`config.mk`:
```
export PLATFORM = asap7
export DESIGN_NAME = mem_port_arbiter
export DESIGN_NICKNAME = d
export VERILOG_FILES = /design/src/rtl/mem_port_arbiter.sv
export SDC_FILE = /design/constraint.sdc
export NUM_CORES = 1
export LEC_CHECK = 0
export BUFFER_PORTS_ARGS = -buffer_cell BUFx4_ASAP7_75t_R
export CAP_MARGIN = 15
export CORE_AREA = 1 1 8.2 8.4
export CORNER = TC
export CTS_CLUSTER_DIAMETER = 5
export CTS_CLUSTER_SIZE = 24
export DETAILED_ROUTE_END_ITERATION = 16
export DIE_AREA = 0 0 9.2 9.4
export PLACE_DENSITY = 0.83
export SYNTH_ARGS = -nofsm -noshare
export SYNTH_HDL_FRONTEND = slang
export SYNTH_SLANG_ARGS = --single-unit
```
`constraint.sdc`:
```
# times in ps, capacitances in fF
create_clock -name clk -period 250 [get_ports clk]
set_input_delay 25 -clock clk [delete_from_list [all_inputs] [get_ports clk]]
set_output_delay 25 -clock clk [all_outputs]
set_load 0.5 [all_outputs]
```
`src/rtl/mem_port_arbiter.sv`:
```
// Two-requester arbiter for a single RAM port. A CPU port (read/write) and a
// display-fetch port (read-only) share it, and the display has a bounded burst priority.
module mem_port_arbiter #(
  parameter int ADDRESS_WIDTH = 12,
  parameter int DATA_WIDTH    = 32,
  parameter int BURST_MAX     = 4
) (
  input  logic                     clk,
  input  logic                     reset,
  input  logic                     cpu_req,
  input  logic                     cpu_wEn,
  input  logic [ADDRESS_WIDTH-1:0] cpu_addr,
  input  logic [DATA_WIDTH-1:0]    cpu_dataIn,
  output logic                     cpu_gnt,
  output logic                     cpu_rvalid,
  output logic [DATA_WIDTH-1:0]    cpu_dataOut,
  input  logic                     disp_req,
  input  logic [ADDRESS_WIDTH-1:0] disp_addr,
  output logic                     disp_gnt,
  output logic                     disp_rvalid,
  output logic [DATA_WIDTH-1:0]    disp_dataOut,
  output logic                     mem_wEn,
  output logic [ADDRESS_WIDTH-1:0] mem_addr,
  output logic [DATA_WIDTH-1:0]    mem_dataIn,
  input  logic [DATA_WIDTH-1:0]    mem_dataOut
);

  localparam int CW = $clog2(BURST_MAX + 1);

  typedef enum logic [1:0] {OWN_NONE, OWN_CPU, OWN_DISP} owner_t;

  owner_t          owner_q, owner_d;
  logic [CW-1:0]   burst_cnt, burst_nxt;
  logic            burst_full;

  assign burst_full = (burst_cnt == CW'(BURST_MAX));

  always_ff @(posedge clk) begin
    if (reset) begin
      owner_q   <= OWN_NONE;
      burst_cnt <= '0;
    end else begin
      owner_q   <= owner_d;
      burst_cnt <= burst_nxt;
    end
  end

  always_comb begin
    cpu_gnt    = 1'b0;
    disp_gnt   = 1'b0;
    mem_wEn    = 1'b0;
    mem_addr   = '0;
    mem_dataIn = '0;
    owner_d    = OWN_NONE;
    burst_nxt  = burst_cnt;
    if (!reset) begin
      // Display wins ties until it has used up its burst allowance.
      cpu_gnt  = cpu_req && (!disp_req || burst_full);
      disp_gnt = disp_req && !cpu_gnt;
    end
    if (cpu_gnt) begin
      mem_wEn    = cpu_wEn;
      mem_addr   = cpu_addr;
      mem_dataIn = cpu_dataIn;
      owner_d    = cpu_wEn ? OWN_NONE : OWN_CPU;
    end else if (disp_gnt) begin
      mem_addr   = disp_addr;
      owner_d    = OWN_DISP;
    end
    if (cpu_gnt || !cpu_req)
      burst_nxt = '0;
    else if (disp_gnt && !burst_full)
      burst_nxt = burst_cnt + CW'(1);
  end

  // Masking with reset kills the response to a read granted just before reset.
  assign cpu_rvalid   = (owner_q == OWN_CPU)  && !reset;
  assign disp_rvalid  = (owner_q == OWN_DISP) && !reset;
  assign cpu_dataOut  = mem_dataOut;
  assign disp_dataOut = mem_dataOut;

endmodule

```
==> impl_metrics.tcl, run 1 <==
set metrics [dict create \
    viasPerCell 5.93 \
    drc 0 \
    ant_nets 0 \
    area_delta_synth_final_pct 72.2 \
    placedCellCount 245 \
    hpwl_um 382 \
    num_rows 27 \
    max_slew_margin 0.821 \
    critPathLaunch "burst_cnt[1]$_SDFFE_PP0P_" \
    synth-seq-area-share 0.104 \
    gp_congestion 0.537 \
    die_y_um 9.40 \
    internal_power_w 0.0000886 \
    ios 206 \
    first_global_vias 1520 \
    clockPowerShare 0.216 \
    power.share.sequential 0.210 \
    netlist_area_um2 14.0 \
    min_path_type "input port to flop" \
    wirelength_um 488 \
    required_ps 225 \
    syn_nets 244 \
    n_fill_cell 249 \
    finalNetCount 299 \
    worst_pin_slew_ps 57.3 \
    fin_cells 259 \
    wire_per_inst_um 1.88 \
    hp-start "cpu_wEn" \
    cts_tree "built" \
    numCtsBuffers 3 \
    combPwrFrac 0.574 \
    crit_type "flop to output port" \
    vias 1537 \
    skew_ps 1.64 \
    rsz0062_at_grt "yes" \
    setup_viol 37 \
    timing.final.ws_setup_ps -8.97 \
    cts_max_level 1 \
    synth-seq-cells 5 \
    synth_cell_type_count 14 \
    cts_root_buf "BUFx2" \
    ir_drop_mv 0.959 \
    synthCells 151 \
    chipWidth_um 9.20 \
    clock_sinks 5 \
    powerDensity_nw_per_um2 4920 \
    cp.arrival_ps 234 \
    ys.warnings.count 1 \
    synthTopCellsByArea "BUFx2 (35%), AND3x1 (24%), AO33x2 (13%), DFFHQNx1 (10%), BUFx3 (5.0%)" \
    start_util 0.269 \
    hold_ws_ps 17.4 \
    power_leakage_nw 29.8 \
    violations "setup timing" \
    num_antenna_cells 0 \
    worstSetupStartpointType "flop" \
    maxSlewViolCount 0 \
    clock.fmax_mhz 3860 \
    grt_pass1_wl_um 736 \
    period_share 1.04 \
    coreArea_um2 52.0 \
    drtPass1Iterations 3 \
    synth_area_leader_cell "BUFx2" \
    p_switching_w 0.0000299 \
    crit_fanout 27 \
    hold_viol 0 \
    drv_cap 0 \
    r2r-start "burst_cnt[1]$_SDFFE_PP0P_" \
    grt_usage 0.0661 \
    outcome "complete, but fails checks" \
    clockBufferDepth 2 \
    grt_max_degree 28 \
    io_buffer_count 109 \
    swShare 0.252 \
    clock_latency_ps 36 \
    yosys.area.top_type_share 0.349 \
    endpoint_kind "output port" \
    clkTransAtPathRegs_ps 12 \
    dp_slack_ps 19.0 \
    die_area_um2 86.5 \
    min_period_ps 259 \
    grt_overflow 0 \
    drtIter0Drc 43 \
    synth_area_per_cell_um2 0.0927 \
    drive_gt1_frac 0.741 \
]
power groups by stage:
stage                     registers, W  logic (W)  clock network (W)
after floorplan              0.0000257  0.0000365                  0
after global placement       0.0000255  0.0000608                  0
after detailed placement     0.0000256  0.0000610                  0
after CTS                    0.0000250  0.0000659          0.0000261
after global routing         0.0000249  0.0000708          0.0000279
final                        0.0000250  0.0000680          0.0000256
synthesized netlist by cell type (all sizes together):
| library cell | count |
|---|---|
| AO33 | 12 |
| NAND2 | 1 |
| XOR2 | 1 |
| OA21 | 2 |
| AO31 | 1 |
| INV | 7 |
| AND3 | 39 |
| OAI21 | 1 |
| BUF | 76 |
| DFFHQN | 5 |
| AND2 | 5 |
| OR3 | 1 |
metrics by stage:
stage	total power (W)	setup TNS (ps)	util	area [um^2]
2_1_floorplan	0.0000622	0	-	14.0
3_3_place_gp	0.0000863	0	0.416	21.6
3_5_place_dp	0.0000866	0	0.416	21.6
4_1_cts	0.000117	-306	0.445	23.1
5_1_grt	0.000124	-471	0.464	24.1
6_report	0.000119	-162	0.464	24.1
worst max-delay path, cell delays in order (launching register included):
cell,delay (ps)
DFFHQNx1,55
BUFx3,23
AO31x2,36
BUFx12f,29
AND3x1,27
BUFx4,24
area by class of cell:
| cell class | count | area (um^2) | share of cell area |
|---|---|---|---|
| repair buffers | 125 | 13.8 | 0.573 |
| multi-input cells | 64 | 6.66 | 0.276 |
| clock buffers | 4 | 0.292 | 0.0121 |
| well taps | 54 | 1.57 | 0.0653 |
| inverters | 7 | 0.306 | 0.0127 |
| flip-flops and latches | 5 | 1.46 | 0.0605 |
cell usage in the layout, fill, tap and decap left out:
cell type  synthesis  layout
AND2x2             5       4
AND2x4             0       1
AND3x1            39      39
AO31x2             1       1
AO33x2            12      12
BUFx12f            0       1
BUFx2             67       4
BUFx3              8      13
BUFx4              0      65
BUFx4f             0      32
BUFx6f             1      14
DFFHQNx1           5       5
INVx1              7       7
NAND2x1            1       1
OA21x2             2       2
OAI21x1            1       1
OR3x2              1       2
XOR2x2             1       1
final timing paths:
kind / to / slack, ps / cells after the start
worst max-delay path: mem_dataIn[23] / -9 / 5
worst min-delay path: owner_q[0]$_SDFF_PP0_ / 17 / 3
worst max register to register: burst_cnt[2]$_SDFFE_PP0P_ / 46 / 6
worst min register to register: burst_cnt[0]$_SDFFE_PP0P_ / 95 / 3
routing by layer:
| metal | wire, um | track usage |
|---|---|---|
| M2 | 179 | 0.137 |
| M3 | 173 | 0.102 |
| M4 | 77 | 0.0452 |
| M5 | 49 | 0.0378 |
| M6 | 8 | 0.0135 |
| M7 | 0 | 0 |
logic make-up after synthesis:
logic type	Yosys count	synth area share
buf+inv	83	0.431
simple gates	46	0.289
flops	5	0.104
compound gates	16	0.165
xor+xnor	1	0.0115
sequential cells by signal (all words and copies together) (netlist names):
register and flops:
owner_q 2, burst_cnt 3
repair_timing:
action                     CTS  global route
setup buffers                5             3
cloned                       2             0
hold buffers                 0             0
pin swaps                    7            11
gates resized for setup     25            37
setup endpoints to repair   42            47
(Power assumes the default switching activity.)
==> run 2, diff against run 1 <==
- ABC_AREA: not set -> 1
- CORE_AREA: 1 1 8.2 8.4 -> 1 1 8.8 9
- DIE_AREA: 0 0 9.2 9.4 -> 0 0 9.8 10
- PLACE_DENSITY: 0.83 -> 0.85
==> impl_metrics.tcl, run 2 <==
set metrics [dict create \
    synth_area_leader_cell "BUFx2" \
    grt_usage 0.0602 \
    num_rows 29 \
    drtPass1Iterations 2 \
    period_share 1.13 \
    power_leakage_nw 35.0 \
    crit_fanout 18 \
    ant_nets 0 \
    cp.arrival_ps 259 \
    synth-seq-area-share 0.0708 \
    ys.warnings.count 1 \
    die_area_um2 98.0 \
    coreArea_um2 60.5 \
    grt_pass1_wl_um 764 \
    synth.most_common_cell "BUFx2" \
    drv_cap 0 \
    hp-start "cpu_wEn" \
    r2r_setup_slack_ps 51 \
    area_delta_synth_final_pct 44.8 \
    synth_cell_type_count 21 \
    reg2reg_depth 5 \
    endpoint_kind "output port" \
    grt_overflow 0 \
    required_ps 225 \
    min_period_ps 284 \
    skew_ps 1.63 \
    finalNetCount 321 \
    crit_type "flop to output port" \
    largest_registers "burst_cnt x3, owner_q x2" \
    ios 206 \
    yosys-top-cells-count "BUFx2 (68), AND3x4 (23), NAND2x1 (15), NAND3x1 (13)" \
    cts_tree "built" \
    yosys.area.top_type_share 0.241 \
    violations "setup timing" \
    numCtsBuffers 3 \
    cts_root_buf "BUFx2" \
    max_slew_margin 0.611 \
    clockBufferDepth 2 \
    worst_pin_slew_ps 124 \
    r2r-start "burst_cnt[0]$_SDFFE_PP0P_" \
    layout_commonest_cell "BUFx4" \
    clock.fmax_mhz 3530 \
    chipWidth_um 9.80 \
    top_register "burst_cnt" \
    fin_util 0.493 \
    clkTransAtPathRegs_ps 12 \
    synthFlopType "DFFHQNx1" \
    synthTopCellsByArea "BUFx2 (24%), AND3x4 (23%), NAND3x1 (10%), NAND2x2 (8.5%), DFFHQNx1 (7.1%)" \
    io_buffer_count 109 \
    wire_per_inst_um 1.75 \
    maxSlewViolCount 0 \
    die_y_um 10 \
    ir_drop_mv 1.06 \
    clock_latency_ps 36 \
    vias 1608 \
    powerDensity_nw_per_um2 4380 \
    synth-seq-cells 5 \
    min_to "owner_q[0]$_SDFF_PP0_" \
    synthArstFlopShare 0 \
    grt_max_degree 49 \
    rsz0062_at_grt "yes" \
    syn_nets 269 \
    hold_depth 2 \
    hpwl_um 409 \
    cts_max_level 1 \
    outcome "complete, but fails checks" \
    num_antenna_cells 0 \
    hold_viol 0 \
    setup_viol 46 \
    wirelength_um 499 \
    r2r_end "owner_q[0]$_SDFF_PP0_" \
    gp_congestion 0.534 \
    finalPower_w 0.000131 \
    drc 0 \
    min_path_type "input port to flop" \
    synth_area_per_cell_um2 0.117 \
    drive_gt1_frac 0.744 \
    viasPerCell 5.64 \
    start_util 0.340 \
    netlist_area_um2 20.6 \
    largest_reg_flops 3 \
    worstSetupStartpointType "flop" \
    first_global_vias 1661 \
    drtIter0Drc 5 \
    synthCells 176 \
    clock_sinks 5 \
    mostFrequentLayoutCells "BUFx4 (88), AND3x4 (23), BUFx6f (17)" \
    timing.final.ws_setup_ps -33.6 \
]
==> run 2: changes by cell type after synthesis, sizes merged, moves of 2 or more <==
cell,delta
AOI21,+4
NAND2,+26
NAND3,+14
AND3,-4
AND2,-5
AO33,-12
NOR2,+2
==> run 2: layout make-up <==
cell class	instances	area (um^2)
multi-input cells	88	12.6
inverters	7	0.335
fillers	299	30.7
clock buffers	4	0.292
repair buffers	123	13.4
flip-flops and latches	5	1.49
well taps	58	1.69
==> run 2: worst max path at each step <==
stage	endpoint	cells after the start	slack [ps]	startpoint
6_report	mem_addr[0]	6	-34	burst_cnt[0]$_SDFFE_PP0P_
5_1_grt	mem_addr[0]	6	-42	burst_cnt[0]$_SDFFE_PP0P_
3_5_place_dp	mem_addr[3]	6	9	burst_cnt[0]$_SDFFE_PP0P_
2_1_floorplan	mem_addr[10]	6	27	burst_cnt[1]$_SDFFE_PP0P_
4_1_cts	mem_dataIn[18]	5	-32	burst_cnt[0]$_SDFFE_PP0P_
3_3_place_gp	mem_addr[3]	6	11	burst_cnt[0]$_SDFFE_PP0P_
==> run 2: cells by family (layout without fill, tap and decap cells) <==
family / after synthesis / in the layout / synth area share
AO/OA/AOI/OAI: 8 / 8 / 0.0460
buffers and inverters: 83 / 134 / 0.322
flip-flops: 5 / 5 / 0.0708
AND/OR/NAND/NOR: 80 / 80 / 0.562
==> run 2: through the flow <==
stage / area (um^2) / worst slack (ps) / setup TNS, ps / hold WS (ps) / std cells
3_3_place_gp: 28.2 / 10.7 / 0 / 47.3 / 277
5_1_grt: 29.8 / -41.9 / -1505 / 6.78 / 285
4_1_cts: 29.2 / -31.9 / -1170 / 7.30 / 284
6_report: 29.8 / -33.6 / -1076 / 7.45 / 285
2_1_floorplan: 20.6 / 26.8 / 0 / 21.7 / 176
3_5_place_dp: 28.2 / 8.88 / 0 / 47.0 / 277
==> run 2: repair_timing <==
action / in CTS / in global routing
endpoints found under the hold margin: 0 / 0
resized for setup: 25 / 16
cloned: 2 / 1
hold buffers: 0 / 0
setup buffers: 1 / 0
setup endpoints to repair: 47 / 47
==> run 2: power by group <==
group          switching, W  internal [W]  total (W)
logic             0.0000301     0.0000497  0.0000799
registers       0.000000613     0.0000246  0.0000252
clock network    0.00000963     0.0000160  0.0000256
==> run 2: critical path, cell delays in order (launching register included) <==
cell and delay [ps]:
DFFHQNx2 72, NAND3x2 27, AOI21x1 22, BUFx6f 32
NAND3x1 22, NAND2x1 12, BUFx4 26
==> run 2: routing by layer <==
metal / GRT usage / up-vias / wire, um
M1: - / 606 / -
M2: 0.107 / 708 / 160
M3: 0.106 / 128 / 202
M4: 0.0283 / 139 / 60
M5: 0.0529 / 27 / 72
M6: 0.00860 / 0 / 4
M7: 0 / - / 0
==> run 3, diff against run 2 <==
- clock period: 250 -> 280 ps (I/O delays scaled with it)
==> impl_metrics.tcl, run 3 (synthesis gave the netlist of run 2 again) <==
set metrics [dict create \
    cp.arrival_ps 260 \
    outcome "complete, but fails checks" \
    crit_type "flop to output port" \
    drv_cap 0 \
    drtPass1Iterations 2 \
    die_area_um2 98.0 \
    hold_viol 0 \
    clock_latency_ps 36 \
    largest_reg_flops 3 \
    cts_max_level 1 \
    grt_overflow 0 \
    ios 206 \
    min_path_type "input port to flop" \
    clockBufferDepth 2 \
    coreArea_um2 60.5 \
    hold_ws_ps 9.90 \
    io_buffer_count 109 \
    worstSetupStartpointType "flop" \
    clkTransAtPathRegs_ps 13 \
    crit_fanout 6 \
    clock.fmax_mhz 3480 \
    largest_registers "burst_cnt x3, owner_q x2" \
    m3_usage 0.124 \
    cts_root_buf "BUFx2" \
    layout_commonest_cell "BUFx4" \
    viasPerCell 5.72 \
    placedCellCount 273 \
    period_share 1.03 \
    rsz0062_at_grt "yes" \
    cts_tree "built" \
    ant_nets 0 \
    grt_max_degree 36 \
    reg2reg_depth 6 \
    area_delta_synth_final_pct 54.7 \
    powerDensity_nw_per_um2 3940 \
    busiest_layer "M2" \
    power_leakage_nw 38.1 \
    die_y_um 10 \
    grtUsagem2 0.125 \
    violations "setup timing" \
    start_util 0.340 \
    dpl-instance-area_um2 27.8 \
    endpoint_kind "output port" \
    maxSlewViolCount 0 \
    fin_util 0.527 \
    mostFrequentLayoutCells "BUFx4 (80), BUFx6f (24), AND3x4 (23)" \
    drive_gt1_frac 0.811 \
    fin_cells 291 \
    vias 1664 \
    chipWidth_um 9.80 \
    finalNetCount 327 \
    ir_drop_mv 0.981 \
    top_register "burst_cnt" \
    timing.final.ws_setup_ps -7.73 \
    use_m4 0.0279 \
    design_area_um2 31.8 \
    max_slew_margin 0.747 \
    setup_viol 31 \
    hold_buffers 0 \
    min_period_ps 288 \
    hold_depth 2 \
    wirelength_um 543 \
    drc 0 \
    hpwl_um 416 \
    grt_usage 0.0676 \
    n_fill_cell 299 \
    grt_pass1_wl_um 853 \
    gp_congestion 0.525 \
    wire_per_inst_um 1.87 \
    required_ps 252 \
    num_antenna_cells 0 \
    skew_ps 1.51 \
    drtIter0Drc 8 \
    num_rows 29 \
    worst_pin_slew_ps 80.9 \
    numCtsBuffers 3 \
    first_global_vias 1758 \
    clock_sinks 5 \
    dp_slack_ps 9.64 \
]
[run 3: report_power, final]
| part | switching [W] | leakage (nW) | total (W) | internal, W |
|---|---|---|---|---|
| logic | 0.0000311 | 36.6 | 0.0000794 | 0.0000483 |
| registers | 0.000000506 | 1.21 | 0.0000224 | 0.0000219 |
| clock network | 0.00000917 | 0.273 | 0.0000235 | 0.0000143 |
| total | 0.0000408 | 38.1 | 0.000125 | 0.0000845 |
[run 3: final timing paths]
check | startpoint | end | slack (ps)
hold / removal | cpu_wEn | owner_q[0]$_SDFF_PP0_ | 10
setup / recovery | burst_cnt[1]$_SDFFE_PP0P_ | mem_addr[5] | -8
setup reg to reg | burst_cnt[0]$_SDFFE_PP0P_ | owner_q[0]$_SDFF_PP0_ | 59
hold reg to reg | burst_cnt[0]$_SDFFE_PP0P_ | burst_cnt[0]$_SDFFE_PP0P_ | 76
[run 3: repair_timing]
action / CTS / global route
endpoints found under the hold margin: 0 / 0
gates resized for setup: 61 / 14
cloned: 4 / 0
setup endpoints to repair: 46 / 47
pin swaps: 34 / 5
setup buffers: 9 / 1
[run 3: cell type report]
cell class | count | area [um^2] | share of cell area
Inverter | 7 | 0.350 | 0.0110
Multi-Input combinational cell | 88 | 13.6 | 0.428
Tap cell | 58 | 1.69 | 0.0531
Sequential cell | 5 | 1.49 | 0.0467
Clock buffer | 4 | 0.292 | 0.00916
Timing Repair Buffer | 129 | 14.4 | 0.452
[run 3: layer usage]
layer / wire [um] / share of wire / vias up
M1: - / - / 615
M2: 177 / 0.33 / 762
M3: 233 / 0.43 / 126
M4: 58 / 0.11 / 134
M5: 69 / 0.13 / 27
M6: 5 / 0.0092 / 0
M7: 0 / 0 / -
[run 3: critical path, stage by stage, from the launching register on]
cell	delay [ps]
DFFHQNx2	72
BUFx6f	27
NAND2x2	9
OAI21x1	13
AOI21x1	26
BUFx6f	32
NAND2x2	13
NAND2x2	11
BUFx6f	17
[run 3: metrics by stage]
stage | setup TNS (ps) | power (W)
5_1_grt | -521 | 0.000130
4_1_cts | -171 | 0.000126
3_5_place_dp | 0 | 0.0000902
6_report | -134 | 0.000125
2_1_floorplan | 0 | 0.0000675
3_3_place_gp | 0 | 0.0000895
